### src/rtl/cache_pkg.sv
// cache_pkg: shared cache read-path defaults, beat type and select decode
package cache_pkg;
  localparam int DEFAULT_DATA_WIDTH = 32;
  localparam int DEFAULT_WAYS = 4;
  localparam int MAX_WAYS = 64;
  typedef struct packed {
    logic [DEFAULT_DATA_WIDTH-1:0] data;
    logic hit;
    logic sel_err;
  } beat_t;
  typedef struct packed {
    logic hit;
    logic err;
  } sel_status_t;
  function automatic sel_status_t onehot_status(input logic [MAX_WAYS-1:0] sel);
    logic [MAX_WAYS-1:0] rest;
    rest = sel & (sel - MAX_WAYS'(1));
    return '{hit: (sel != '0) && (rest == '0), err: rest != '0};
  endfunction
endpackage

### src/rtl/skid_buffer.sv
// skid_buffer: registered valid/ready stage with a single skid entry
module skid_buffer #(
  parameter int WIDTH = 8
) (
  input  logic             i_clk,
  input  logic             i_rst_n,
  input  logic             i_valid,
  output logic             o_ready,
  input  logic [WIDTH-1:0] i_data,
  output logic             o_valid,
  input  logic             i_ready,
  output logic [WIDTH-1:0] o_data
);
  typedef enum logic [1:0] {EMPTY, ONE, FULL} state_t;
  state_t state_q, state_d;
  logic load_out, load_skid, pop_skid;
  logic [WIDTH-1:0] skid_q;
  always_ff @(posedge i_clk or negedge i_rst_n)
    if (!i_rst_n) state_q <= EMPTY;
    else state_q <= state_d;
  always_comb begin
    state_d = state_q;
    load_out = 1'b0;
    load_skid = 1'b0;
    pop_skid = 1'b0;
    case (state_q)
      EMPTY: begin
        load_out = i_valid;
        state_d = i_valid ? ONE : EMPTY;
      end
      ONE: begin
        load_out = i_valid && i_ready;
        load_skid = i_valid && !i_ready;
        state_d = load_skid ? FULL : (!i_valid && i_ready) ? EMPTY : ONE;
      end
      default: begin
        pop_skid = i_ready;
        state_d = i_ready ? ONE : FULL;
      end
    endcase
  end
  always_ff @(posedge i_clk or negedge i_rst_n)
    if (!i_rst_n) begin
      o_data <= '0;
      skid_q <= '0;
    end else begin
      o_data <= load_out ? i_data : pop_skid ? skid_q : o_data;
      skid_q <= load_skid ? i_data : skid_q;
    end
  assign o_valid = state_q != EMPTY;
  assign o_ready = state_q != FULL;
endmodule

### src/rtl/way_select_pipe_mux.sv
// way_select_pipe_mux: pipelined one-hot way-select mux with skid buffer and multi-hot error count
module way_select_pipe_mux
  import cache_pkg::*;
#(
  parameter int DATA_WIDTH = DEFAULT_DATA_WIDTH,
  parameter int WAYS = DEFAULT_WAYS,
  parameter int ERR_CNT_WIDTH = 8
) (
  input  logic                       i_clk,
  input  logic                       i_rst_n,
  input  logic                       i_valid,
  output logic                       o_ready,
  input  logic [WAYS*DATA_WIDTH-1:0] i_data,
  input  logic [WAYS-1:0]            i_sel,
  output logic                       o_valid,
  input  logic                       i_ready,
  output logic [DATA_WIDTH-1:0]      o_data,
  output logic                       o_hit,
  output logic                       o_sel_err,
  input  logic                       i_err_clr,
  output logic [ERR_CNT_WIDTH-1:0]   o_err_cnt
);
  typedef struct packed {
    logic [DATA_WIDTH-1:0] data;
    logic hit;
    logic sel_err;
  } way_beat_t;
  sel_status_t st;
  logic [DATA_WIDTH-1:0] sel_data;
  way_beat_t in_beat, out_beat;
  logic accept;
  always_comb begin
    st = onehot_status(MAX_WAYS'(i_sel));
    sel_data = '0;
    for (int k = 0; k < WAYS; k++) sel_data |= i_data[k*DATA_WIDTH +: DATA_WIDTH] & {DATA_WIDTH{i_sel[k]}};
    in_beat = '{data: st.hit ? sel_data : '0, hit: st.hit, sel_err: st.err};
  end
  skid_buffer #(.WIDTH(DATA_WIDTH + 2)) u_skid (
    .i_clk(i_clk),
    .i_rst_n(i_rst_n),
    .i_valid(i_valid),
    .o_ready(o_ready),
    .i_data(in_beat),
    .o_valid(o_valid),
    .i_ready(i_ready),
    .o_data(out_beat)
  );
  assign accept = i_valid && o_ready;
  always_ff @(posedge i_clk or negedge i_rst_n)
    if (!i_rst_n) o_err_cnt <= '0;
    else if (i_err_clr) o_err_cnt <= '0;
    else if (accept && in_beat.sel_err && o_err_cnt != '1) o_err_cnt <= o_err_cnt + ERR_CNT_WIDTH'(1);
  assign o_data = out_beat.data;
  assign o_hit = out_beat.hit;
  assign o_sel_err = out_beat.sel_err;
endmodule

### config.mk
export PLATFORM = ihp-sg13g2
export DESIGN_NAME = way_select_pipe_mux
export DESIGN_NICKNAME = d
export VERILOG_FILES = /design/src/rtl/cache_pkg.sv /design/src/rtl/skid_buffer.sv /design/src/rtl/way_select_pipe_mux.sv
export SDC_FILE = /design/constraint.sdc
export NUM_CORES = 1
export LEC_CHECK = 0
export BUFFER_PORTS_ARGS = -buffer_cell sg13g2_buf_4
export CORE_UTILIZATION = 40
export CTS_CLUSTER_SIZE = 6
export DETAILED_ROUTE_END_ITERATION = 8
export PLACE_DENSITY = 0.68
export SYNTH_ARGS = -nofsm -noshare
export SYNTH_HDL_FRONTEND = slang
export SYNTH_SLANG_ARGS = --single-unit
### constraint.sdc
create_clock -name i_clk -period 1 [get_ports i_clk]
set_input_delay 0.05 -clock i_clk [delete_from_list [all_inputs] [get_ports i_clk]]
set_output_delay 0.05 -clock i_clk [all_outputs]
set_load 0.05 [all_outputs]
* After elaboration in Yosys (flattened, before gate mapping)
Index checks and enable logic that the tools add are counted.
Storage, ports and cells: register bits after elaboration 78, latch bits 0, bits in writable memories 0, bits in read-only memories 0, output and inout port bits 44, logic and storage cells 47, memories kept 0
Operators by class: $add $sub $neg 2, $mul 0, div/mod/pow operators 0, $lt $le $gt $ge 0, equality and inequality tests 3, shift-type cells 0, mux-type cells 13, bitwise gates (word level) 8, reductions and logical operators 17
Operators by type and width (count):
- $and 32x32->32 | 4
- $or 32x32->32 | 3
- $mux 34 | 2
- $and 4x64->64 | 1
- $logic_not 64->1 | 1
- $reduce_bool 64->1 | 1
- $mux 32 | 1
- $mux 8 | 2
- $add 8x1->8 const B | 1
- $ne 8x8->1 const B | 1
- $logic_and 1x1->1 | 7
- $reduce_bool 2->1 | 3
- $sub 4x1->5 const B | 1
- $mux 1 | 4
- $mux 2 | 2
- $pmux 2 s2 | 1
- $reduce_bool 4->1 | 1
- $eq 2x1->1 const B | 1
- $logic_not 1->1 | 2
- $logic_not 2->1 | 1
- $ne 2x2->1 const B | 1
- $pmux 1 s2 | 1
- $reduce_or 2->1 | 1

* Logic depth before layout (Yosys ltp)
Gate-level depths: netlist of the first run.
depth in word-level cells 7, mapped depth 8

* Hierarchy
A second synthesis of the first run with hierarchy kept.
Unflattened totals: cell total of the unflattened synthesis 372, area total of the unflattened synthesis 7797.7 um^2
By module, submodules not included:
- skid_buffer | instances 1, cells an instance 198, area an instance 5715.4 um^2, seq. area each 3429.2 um^2
- way_select_pipe_mux | instances 1, cells an instance 174, area an instance 2082.3 um^2, seq. area each 391.9 um^2

* Worst setup path before layout of the first run
OpenSTA, ideal clock, no wires.
path type register to register, start point register u_skid.state_q[0], end point register u_skid.o_data[18], data arrival time 1.013 ns, required time 0.872 ns, slack -0.141 ns, cell stages (with the launch flop) 8, period minus slack after synthesis 1.141 ns, cells stage by stage dfrbpq_1 buf_8 or2_1 a21o_1 buf_1 buf_2 buf_2 a22oi_1
On the way: longest elaborated chain between the ends 4
RTL lines:
- start: declaration | RTL line skid_buffer.sv:15 | state_t state_q, state_d;
- start signal: assignment | RTL line skid_buffer.sv:20 | else state_q <= state_d;
- $eq 2x1->1 or $logic_not 2->1 (tied branches) | RTL line skid_buffer.sv:26 | case (state_q)
- $reduce_or 2->1 (no source line)
- $mux 1 | RTL line skid_buffer.sv:26
- $reduce_bool 2->1 (no source line)
- end signal: assignment | RTL line skid_buffer.sv:47 | o_data <= load_out ? i_data : pop_skid ? skid_q : o_data;
- end: declaration | RTL line skid_buffer.sv:12 | output logic [WIDTH-1:0] o_data
Several ways; a longest one is shown, not always the timed one. A chain may end at the register's enable or synchronous reset.

* Worst setup path after layout of the first run
start point register u_skid.state_q[1], end point register u_skid.skid_q[10]
On the way: longest elaborated chain between the ends 2
RTL lines:
- $eq 2x1->1 | RTL line skid_buffer.sv:26
- $mux 1 | RTL line skid_buffer.sv:26
- end signal: assignment | RTL line skid_buffer.sv:48 | skid_q <= load_skid ? i_data : skid_q;
- end: declaration | RTL line skid_buffer.sv:17 | logic [WIDTH-1:0] skid_q;
No other way between the ends.

==> results of run 1 <==
-- power groups by stage --
stage | Sequential (W) | Combinational, W | Clock (W)
after floorplan | 0.00578 | 0.000846 | 0
after global placement | 0.00527 | 0.00254 | 0
after detailed placement | 0.00527 | 0.00259 | 0
after CTS | 0.00525 | 0.00262 | 0.00365
after global routing | 0.00531 | 0.00303 | 0.00377
final | 0.00527 | 0.00281 | 0.00360
-- stage by stage --
step,worst slack (ns),setup TNS (ns)
floorplan,-0.0438,-1.06
global placement,-0.00876,-0.0201
detailed placement,-0.0653,-0.613
CTS,-0.0340,-0.167
global route,-0.0829,-2.11
finish,-0.0245,-0.0630
-- worst max-delay path by stage --
stage,to,cells past startpoint
5_1_grt,u_skid.skid_q[10],6
2_1_floorplan,u_skid.o_data[1],7
3_5_place_dp,u_skid.o_data[19],6
3_3_place_gp,u_skid.o_data[20],6
4_1_cts,u_skid.o_data[29],6
6_report,u_skid.skid_q[10],6
-- cell usage in the layout (no fill, tap or decap), drive strengths merged, types with 5 or more instances in the layout --
cell / instances
inv: 45
and2: 5
nand2b: 7
buf: 351
o21ai: 66
a21o: 35
dfrbpq: 78
a221oi: 36
dlygate4sd3: 5
nor2: 12
nand4: 5
mux2: 5
nand2: 37
a22oi: 97
a21oi: 38
-- critical path: stages, from the launching register on --
cell and delay, ns:
dfrbpq_2 0.19, nand2b_2 0.13, or2_1 0.16, buf_8 0.11, buf_8 0.08, a21o_1 0.11, o21ai_1 0.11
-- flip-flops by register name, indices dropped and copies added (netlist names) --
| signal | flops |
|---|---|
| u_skid.skid_q | 34 |
| u_skid.o_data | 34 |
| u_skid.state_q | 2 |
| o_err_cnt | 8 |
-- routing by layer --
metal   share of wire  routed length (um)
Metal3           0.43               10700
Metal4          0.038                 963
Metal5              0                   0
Metal2           0.54               13400
-- cell type report --
type / instances / area share
repair buffers: 326 / 0.333
multi-input cells: 363 / 0.295
flip-flops and latches: 78 / 0.289
clock buffers: 30 / 0.0636
inverters: 43 / 0.0176
clock inverters: 2 / 0.000820
-- logic make-up (layout without fill, tap and decap cells) --
kind of cell              Yosys count  count (layout)  synth area share
DFF                                78              78             0.452
xor gates and xnor gates            1               1           0.00172
and+or+nand+nor                    85              85            0.0852
AOI/OAI and AO/OA                 272             272             0.350
muxes                               5               5            0.0107
buffers and inverters             105             401             0.100
-- timing repair --
item                                    in CTS  in global routing
gates resized for setup                     13                 66
setup buffers                                1                  7
hold buffers                                 4                  1
endpoints found under the setup margin      33                 76
endpoints found under the hold margin        5                  1
gates cloned                                 0                  0
pin swaps                                    0                 15
==> results by group, run 1 <==
Outcome
  • Status: complete, but fails checks
  • Violated checks: fanout limit, setup timing

STA
  • Final hold vios: 0
  • RSZ-0062 raised after global routing: true
  • Slew headroom: 0.906
  • Fmax: 976 MHz
  • Final setup viols: 5
  • Tightest Pin Transition: 0.235 ns
  • Worst Hold Slack: 0.0568 ns
  • Max Clock Skew: 0.00483 ns
  • Tcrit/Tclk final: 1.02
  • Max Slew Vio Count: 0
  • Max-fanout violation count: 1
  • Minimum clock period: 1.02 ns
  • Worst Slack Setup Final: -0.0245 ns

Placement
  • Placed Instances: 797
  • Routability cong.: between 0.6 and 0.7
  • DP Area: 11800 um2
  • Final HPWL DP: roughly 20000 um
  • Port buffer count: 180

Critical path
  • Worst Setup Start Kind: register
  • Setup crit start: u_skid.state_q[1]
  • Cells on worst reg2reg path: 6
  • Worst flop-to-flop path startpoint: u_skid.state_q[1]
  • Crit path required time: 1.15 ns
  • Reg2reg setup slack: -0.02 ns
  • R2r endpoint: u_skid.skid_q[10]
  • Crit-path max FO: 8
  • CP Class: register to register
  • Critical path arrival: 1.17 ns
  • Critical path endpoint category: register

Die
  • Die Area: about 33000 um2
  • Tapcells: 0
  • DIE WIDTH: between 150 and 200 um
  • Initial Util: 0.406
  • Row cnt: 38
  • I/O pins: 181
  • Core box area: 20800 um2
  • Die H: 180 um

Power and ir drop
  • Pwr dens: ~880 nW/um2
  • Combinational power share: 0.241
  • Static leakage: 596 nW
  • Switching Share: 0.244
  • Maximum vdd drop: 11.2 mV
  • Total chip power: 0.0117 W
  • Reg power frac: 0.451
  • Net Switching: 0.00285 W
  • Internal power: 0.00883 W
  • Clock share of power: 0.308

Synth
  • Ranking of synthesized cells by area: dfrbpq_1 (45%), a22oi_1 (12%), o21ai_1 (7.1%)
  • Synth cell types: 28
  • Yosys top cell by area: dfrbpq_1
  • Seq/Total Area, Yosys: 0.452
  • Synth Area per Inst: around 15 um2
  • Area share of the largest cell type after synthesis: 0.452
  • Synthesized cell area: between 8000 and 9000 um2
  • Top_reg_cell synth: dfrbpq_1
  • Most common cell in the synthesized netlist: a22oi_1
  • FF+latch count, synth: between 70 and 80
  • Cells after synthesis: 546
  • Post-synth net total: 683
  • Top cells by count, synth: a22oi_1 (97), dfrbpq_1 (78), o21ai_1 (66), inv_1 (43)
  • YS warnings: 1

Hold path
  • Worst Hold Path EP: u_skid.state_q[0]
  • Worst Hold Depth: 4
  • Worst Hold Launch: i_valid
  • Worst hold path class: input port to register

Route
  • WL final: 25100 um
  • DRC: 0
  • Vias after detailed routing: 5307
  • Routed len/inst: 29.8 um
  • Via/cell ratio: approximately 6.3
  • DRT antenna net count: 0
  • Initial drt markers: about 330
  • First drt pass iteration count: 4

Clock tree
  • # H-tree levels: 4
  • Clock root buffer: buf_8
  • Clk slew on worst S/H paths: 0.03 ns
  • CTS tree: done
  • Clock sink count: 78
  • TritonCTS Buffers: 17
  • Deepest clock path buffer count: 2
  • Clock latency at the later pin of the worst-skew pair: 0.29 ns

Global route
  • Most used routing layer: Metal2
  • GRT Metal3 Usage: 0.154
  • Total Routing Usage GR: 0.0994
  • Grt ovf: 0
  • Number of global-route vias before repair: between 5000 and 6000
  • First-pass GRT wire length: 37900 um
  • Metal4 usage in global routing: 0
  • Largest net degree at the start of global routing: 17
  • Initial antenna violation count: 0
  • Metal2 Track Usage GR: 0.254

Cells and area
  • Final net count: between 900 and 1000
  • Fin cells: approximately 840
  • N_diodes: 0
  • Filler Cell Count: 1057
  • Synth-to-layout area growth: 56.9%
  • Register area: 3840 um2
  • Share of layout cells above drive strength 1: 0.368
  • Final Cell Area: 13300 um2
  • Area of the multi-input gates: about 4000 um2
  • Core Util, Final: 0.637

Flow run
  • Max_cap viols: 0
Power figures use the tool's default switching activity.
==> inputs of run 2 (changes only) <==
- BUFFER_PORTS_ARGS: -buffer_cell sg13g2_buf_4 -> -buffer_cell sg13g2_buf_2
==> run 2 against run 1 <==
Effect of this change: the run still ends with fanout limit, setup timing unresolved; wire length is 3.1% lower; maximum frequency is 0.24% higher; clock-buffer cell count stayed put; clock power hardly changed; via count is 1.3% higher; design area is 8.2% lower; largest cell class is now multi-input gates.
==> results by group, run 2 (synthesis gave the netlist of run 1 again) <==
Global route
  • Largest net degree at the start of global routing: 17 (unchanged)
  • First-pass GRT wire length: 37600 um (-0.86%)
  • Total Routing Usage GR: 0.0994 (unchanged)
  • Grt ovf: 0 (unchanged)
  • Number of global-route vias before repair: 5520 (-1.2%)
  • Initial antenna violation count: 0 (unchanged)

Critical path
  • Worst Setup Start Kind: input port
  • Critical path endpoint category: register
  • Delay-heaviest family, CP: buffers and inverters
  • Crit-path max FO: 7 (-1)
  • CP max-delay cell: dlygate4sd3_1
  • Crit-path cells: dlygate4sd3_1 > buf_2 > nand2b_2 > or2_1 > buf_4 > buf_4 > a21o_1 > o21ai_1
  • Crit path required time: 1.16 ns (about the same)
  • CP peak stage delay: 0.36 ns (+0.17 ns)
  • Critical path arrival: 1.18 ns (about the same)
  • WP buf/inv: 4 (+2)
  • CP Class: input port to register
  • Most frequent CP cell: buf_4

Cells and area
  • Final net count: 971 (+0.52%)
  • N_diodes: 0 (unchanged)
  • Fin cells: 847 (+0.59%)
  • Top flop regs: u_skid.o_data (34), u_skid.skid_q (34), o_err_cnt (8)
  • Most common cell after layout, fill and taps aside: buf_2
  • Most frequent cells in the layout: buf_2 (207), a22oi_1 (97), buf_1 (86)
  • Share of layout cells above drive strength 1: 0.353 (-0.0152)
  • Synth-to-layout area growth: 44.0%

Clock tree
  • Deepest clock path buffer count: 2 (unchanged)
  • Clock latency at the later pin of the worst-skew pair: 0.29 ns (about the same)
  • TritonCTS Buffers: 17 (unchanged)
  • # H-tree levels: 4 (unchanged)
  • Clock sink count: 78 (unchanged)
  • Clk slew on worst S/H paths: 0.03 ns (about the same)
  • CTS tree: done
  • Clock root buffer: buf_8

STA
  • Max Slew Vio Count: 0 (unchanged)
  • Final setup viols: 16 (+11)
  • Worst Hold Slack: 0.0247 ns (-0.0322 ns)
  • Minimum clock period: 1.02 ns (-0.00250 ns)
  • Slew headroom: 0.913 (+0.00685)
  • Max Clock Skew: 0.00291 ns (-0.00192 ns)
  • Tcrit/Tclk final: 1.02 (-0.00250)
  • Worst Slack Setup Final: -0.0220 ns (+0.00250 ns)
  • Max-fanout violation count: 1 (unchanged)
  • Final hold vios: 0 (unchanged)
  • Setup TNS: -0.140 ns (-0.0765 ns)
  • Tightest Pin Transition: 0.218 ns (-0.0172 ns)
  • Fmax: 978 MHz (+0.24%)
  • RSZ-0062 raised after global routing: true

Die
  • Initial Util: 0.406 (unchanged)
  • Die Area: 32600 um2 (unchanged)
  • Core box area: 20800 um2 (unchanged)
  • I/O pins: 181 (unchanged)
  • DIE WIDTH: 180 um (unchanged)
  • Tapcells: 0 (unchanged)
  • Die H: 180 um (unchanged)
  • Row cnt: 38 (unchanged)

Route
  • Routed len/inst: 28.7 um (-3.7%)
  • DRC: 0 (unchanged)
  • Vias after detailed routing: 5374 (+1.3%)
  • Initial drt markers: 338 (+3.4%)
  • DRT antenna net count: 0 (unchanged)
  • Via/cell ratio: 6.34 (+0.66%)
  • WL final: 24300 um (-3.1%)
  • First drt pass iteration count: 5 (+1)

Placement
  • Final HPWL DP: 19600 um (-2.5%)
  • Routability cong.: 0.609 (+1.3%)
  • Placed Instances: 806 (+1.1%)
  • Port buffer count: 180 (unchanged)

Power and ir drop
  • Static leakage: 632 nW (+6.1%)
  • Combinational power share: 0.217 (-0.024)
  • Pwr dens: 930 nW/um2 (+5.6%)
  • Internal power: 0.00853 W (-3.5%)
  • Clock share of power: 0.320 (+0.012)
  • Maximum vdd drop: 25.3 mV (+130%)
  • Switching Share: 0.248 (+0.00355)
  • Reg power frac: 0.463 (+0.012)
  • Net Switching: 0.00280 W (-1.6%)

Flow run
  • Max_cap viols: 0 (unchanged)

Outcome
  • Violated checks: fanout limit, setup timing
  • Status: complete, but fails checks

Hold path
  • Worst hold path class: input port to async pin
run 2: final cells by class:
cell class,count,area [um2]
clock buffer,30,844
clock inverter,2,10.9
fill,1147,8640
inverter,43,236
multi-input combinational,363,3860
sequential,78,3840
timing repair buffer,331,3400
run 2: per-stage QoR:
stage,total power [W],setup slack [ns],instance area (um2),util
after global routing,0.0118,-0.0572,12200,0.585
after floorplan,0.00662,-0.0438,8510,-
final,0.0113,-0.0220,12200,0.585
after global placement,0.00755,-0.0255,11000,0.527
after detailed placement,0.00761,-0.309,11000,0.527
after CTS,0.0113,-0.0170,12000,0.574
run 2: power groups by stage:
stage	sequential [W]	combinational, W	clock (W)
6_report	0.00525	0.00246	0.00362
5_1_grt	0.00530	0.00266	0.00381
4_1_cts	0.00524	0.00237	0.00368
3_5_place_dp	0.00527	0.00234	0
3_3_place_gp	0.00526	0.00230	0
2_1_floorplan	0.00578	0.000846	0
run 2: final timing paths:
kind / endpoint / depth (start not counted) / slack, ns / start
min in group i_clk: u_skid.state_q[0] / 3 / 0.04 / i_valid
worst max-delay path: u_skid.skid_q[13] / 8 / -0.02 / i_ready
worst min-delay path: u_skid.o_data[21] / 1 / 0.02 / i_rst_n
max in group asynchronous: u_skid.o_data[32] / 3 / 0.62 / i_rst_n
worst min register to register: u_skid.skid_q[25] / 2 / 0.28 / u_skid.skid_q[25]
worst max register to register: u_skid.skid_q[13] / 6 / 0 / u_skid.state_q[1]
run 2: repair_timing:
action,CTS,global route
resized for setup,14,37
pin swaps,1,18
endpoints found under the setup margin,39,69
setup buffers,3,4
hold buffers,2,0
hold endpoints to repair,2,0
run 2: metal layers:
metal | routed length [um] | up-vias | share of wire | GRT usage
Metal5 | 25 | - | 0.0010 | 0
Metal4 | 1110 | 4 | 0.046 | 0
Metal3 | 10500 | 214 | 0.43 | 0.154
Metal2 | 12700 | 2459 | 0.52 | 0.254
Metal1 | - | 2697 | - | -
==> inputs of run 3 (changes only) <==
--- a/config.mk
+++ b/config.mk
@@ -10,6 +10,8 @@
 export CTS_CLUSTER_SIZE = 6
 export DETAILED_ROUTE_END_ITERATION = 8
-export PLACE_DENSITY = 0.68
+export PLACE_DENSITY = 0.7
+export SLEW_MARGIN = 25
 export SYNTH_ARGS = -nofsm -noshare
 export SYNTH_HDL_FRONTEND = slang
+export SYNTH_HIERARCHICAL = 1
 export SYNTH_SLANG_ARGS = --single-unit
==> constraint.sdc (replaced) <==
create_clock -name i_clk -period 1 [get_ports i_clk]
set_input_delay 0.05 -clock i_clk [delete_from_list [all_inputs] [get_ports i_clk]]
set_output_delay 0.05 -clock i_clk [all_outputs]
set_load 0.01 [all_outputs]
==> run 3 against run 2 <==
Effect of this change: the flow still finishes with violations (fanout limit, setup timing); register-to-register slack worse by 0.02 ns; sequential share of layout area is 2.6 points higher; hold slack got worse by 0.0092 ns; cell count shrank 21%; combinational power decreased by 17%; via count fell by 24%; sequential power increased by 3%; clock skew is essentially flat; clock-buffer cell count down 13; first-iteration DRC count fell by 34%.
==> results by group, run 3 <==
Cells and area
  • Core Util, Final: 0.592 (+0.00654)
  • Filler Cell Count: 961 (-16%)
  • Top flop regs: u_skid/o_data (34), u_skid/skid_q (34), o_err_cnt (8)
  • Synth-to-layout area growth: 43.7%
  • Most frequent cells in the layout: buf_2 (197), mux2_1 (100), buf_1 (87)
  • N_diodes: 0 (unchanged)
  • Most common cell after layout, fill and taps aside: buf_2
  • Share of layout cells above drive strength 1: 0.386 (+0.0333)
  • Final net count: 810 (-17%)

Power and ir drop
  • Combinational power share: 0.187 (-0.030)
  • Pwr dens: 969 nW/um2 (+4.2%)
  • Reg power frac: 0.498 (+0.035)
  • Net Switching: 0.00204 W (-27%)
  • Internal power: 0.00882 W (+3.4%)
  • Clock share of power: 0.315 (-0.005)
  • Maximum vdd drop: 17.9 mV (-29%)
  • Switching Share: 0.188 (-0.0596)
  • Static leakage: 584 nW (-7.7%)

Global route
  • Grt ovf: 0 (unchanged)
  • First-pass GRT wire length: 30200 um (-20%)
  • Initial antenna violation count: 0 (unchanged)
  • Total Routing Usage GR: 0.0878 (-0.0115)
  • Number of global-route vias before repair: 4262 (-23%)
  • Largest net degree at the start of global routing: 17 (unchanged)

Synth
  • Synth cell types: 30 (+7.1%)
  • Synth Area per Inst: 21.0 um2 (+35%)
  • Yosys top cell by area: dfrbpq_1
  • Cells after synthesis: 372 (-32%)
  • Most common cell in the synthesized netlist: mux2_1
  • YS warnings: 4 (+3)
  • Seq/Total Area, Yosys: 0.490 (+0.0382)
  • Top_reg_cell synth: dfrbpq_1
  • Synthesized cell area: 7800 um2 (-7.8%)
  • FF+latch count, synth: 78 (unchanged)
  • Ranking of synthesized cells by area: dfrbpq_1 (49%), mux2_1 (23%), a22oi_1 (8.9%)
  • Top cells by count, synth: mux2_1 (100), dfrbpq_1 (78), a22oi_1 (64), a21oi_1 (41), buf_1 (16)
  • Area share of the largest cell type after synthesis: 0.490 (+0.0382)
  • Post-synth net total: 509 (-25%)

Clock tree
  • Clk slew on worst S/H paths: 0.03 ns (about the same)
  • Clock root buffer: buf_8
  • Deepest clock path buffer count: 2 (unchanged)
  • # H-tree levels: 4 (unchanged)
  • Clock latency at the later pin of the worst-skew pair: 0.29 ns (about the same)
  • TritonCTS Buffers: 17 (unchanged)
  • Clock sink count: 78 (unchanged)
  • CTS tree: done

Route
  • Via/cell ratio: 6.09 (-4.0%)
  • First drt pass iteration count: 4 (-1)
  • DRC: 0 (unchanged)
  • Vias after detailed routing: 4101 (-24%)
  • Initial drt markers: 223 (-34%)
  • Routed len/inst: 29.9 um (+4.0%)
  • DRT antenna net count: 0 (unchanged)
  • WL final: 20100 um (-17%)

Critical path
  • Crit-path max FO: 8 (+1)
  • CP peak stage delay: 0.19 ns (-0.17 ns)
  • Critical path arrival: 1.19 ns (about the same)
  • Crit path required time: 1.17 ns (about the same)
  • CP Class: register to register
  • Most frequent CP cell: buf_8
  • Cells on worst reg2reg path: 6 (unchanged)
  • Crit-path cells: nor2b_2 > nor3_2 > buf_8 > buf_8 > mux2_2 > mux2_1
  • WP buf/inv: 2 (-2)
  • CP max-delay cell: dfrbpq_2
  • Critical path endpoint category: register
  • Levels on crit path: 6 (-2)
  • Worst Setup Start Kind: register
  • Delay-heaviest family, CP: multiplexers

Outcome
  • Status: complete, but fails checks
  • Violated checks: fanout limit, setup timing

Die
  • Row cnt: 36 (-5.3%)
  • Core box area: 18900 um2 (-9.0%)
  • Initial Util: 0.412 (+0.00546)
  • Tapcells: 0 (unchanged)
  • DIE WIDTH: 175 um (-3.2%)
  • I/O pins: 181 (unchanged)
  • Die Area: 30500 um2 (-6.3%)
  • Die H: 175 um (-3.2%)

STA
  • Slew headroom: 0.890 (-0.0232)
  • Setup TNS: -0.134 ns (+0.00606 ns)
  • Max Clock Skew: 0.00326 ns (+0.000349 ns)
  • Max Slew Vio Count: 0 (unchanged)
  • Minimum clock period: 1.02 ns (-0.00447 ns)
  • Tightest Pin Transition: 0.276 ns (+0.0582 ns)
  • RSZ-0062 raised after global routing: true
  • Max-fanout violation count: 1 (unchanged)
  • Final setup viols: 19 (+3)
  • Worst Slack Setup Final: -0.0175 ns (+0.00447 ns)
  • Final hold vios: 0 (unchanged)
  • Tcrit/Tclk final: 1.02 (-0.00447)
  • Fmax: 983 MHz (+0.44%)

Placement
  • Final HPWL DP: 16300 um (-17%)
  • Port buffer count: 180 (unchanged)
  • Routability cong.: 0.606 (-0.56%)

Hold path
  • Worst hold path class: input port to async pin

Flow run
  • Max_cap viols: 0 (unchanged)
==> run 3: per-stage QoR <==
stage / cell area [um2] / power [W] / hold WS (ns) / cells / worst slack (ns)
3_3_place_gp: 10100 / 0.00733 / 0.201 / 635 / -0.118
5_1_grt: 11200 / 0.0113 / 0.00629 / 673 / -0.0725
4_1_cts: 11100 / 0.0109 / 0.00842 / 666 / -0.00361
2_1_floorplan: 7820 / 0.00648 / 0.114 / 372 / 0.00599
6_report: 11200 / 0.0109 / 0.0154 / 673 / -0.0175
3_5_place_dp: 10100 / 0.00740 / 0.213 / 636 / -0.169
==> run 3: cell families (layout without fill, tap and decap cells) <==
group | Yosys count | in the layout | share of synthesized area
AOI/OAI and AO/OA | 110 | 110 | 0.145
muxes | 104 | 104 | 0.243
DFF | 78 | 78 | 0.490
buffers and inverters | 42 | 343 | 0.0726
and+or+nand+nor | 37 | 37 | 0.0475
xor gates and xnor gates | 1 | 1 | 0.00186
==> run 3: path summary, 6_finish.rpt <==
path | from | end | slack, ns
setup reg to reg | u_skid/state_q[0] | u_skid/o_data[17] | -0.02
min in group i_clk | i_valid | u_skid/state_q[1] | 0.02
hold reg to reg | u_skid/o_data[8] | u_skid/o_data[8] | 0.32
hold / removal | i_rst_n | u_skid/o_data[27] | 0.02
max in group asynchronous | i_rst_n | u_skid/skid_q[6] | 0.45
setup / recovery | u_skid/state_q[0] | u_skid/o_data[17] | -0.02
==> run 3: layout make-up <==
class	instances	area [um2]	area share
inverters	9	49.0	0.00437
flip-flops and latches	78	3820	0.341
clock buffers	17	749	0.0668
clock inverters	2	10.9	0.000971
repair buffers	315	3120	0.278
multi-input cells	252	3450	0.308
==> run 3: power groups by stage <==
stage	Clock [W]	Combinational, W	Sequential (W)
finish	0.00342	0.00203	0.00541
global route	0.00361	0.00220	0.00547
CTS	0.00346	0.00201	0.00542
detailed placement	0	0.00195	0.00545
global placement	0	0.00191	0.00543
floorplan	0	0.00102	0.00546
==> run 3: timing repair <==
action / in CTS / in global routing
hold endpoints to repair: 6 / 0
setup buffers: 8 / 7
gates resized for setup: 8 / 15
hold buffers: 3 / 0
pin swaps: 7 / 7
setup endpoints to repair: 33 / 48
==> run 3: layer usage <==
metal | global-route usage | part of all wire | routed length, um | up-vias
Metal5 | 0 | 0.00015 | 3 | -
Metal1 | - | - | - | 2084
Metal4 | 0.00178 | 0.031 | 624 | 2
Metal3 | 0.134 | 0.42 | 8510 | 112
Metal2 | 0.227 | 0.55 | 11000 | 1903
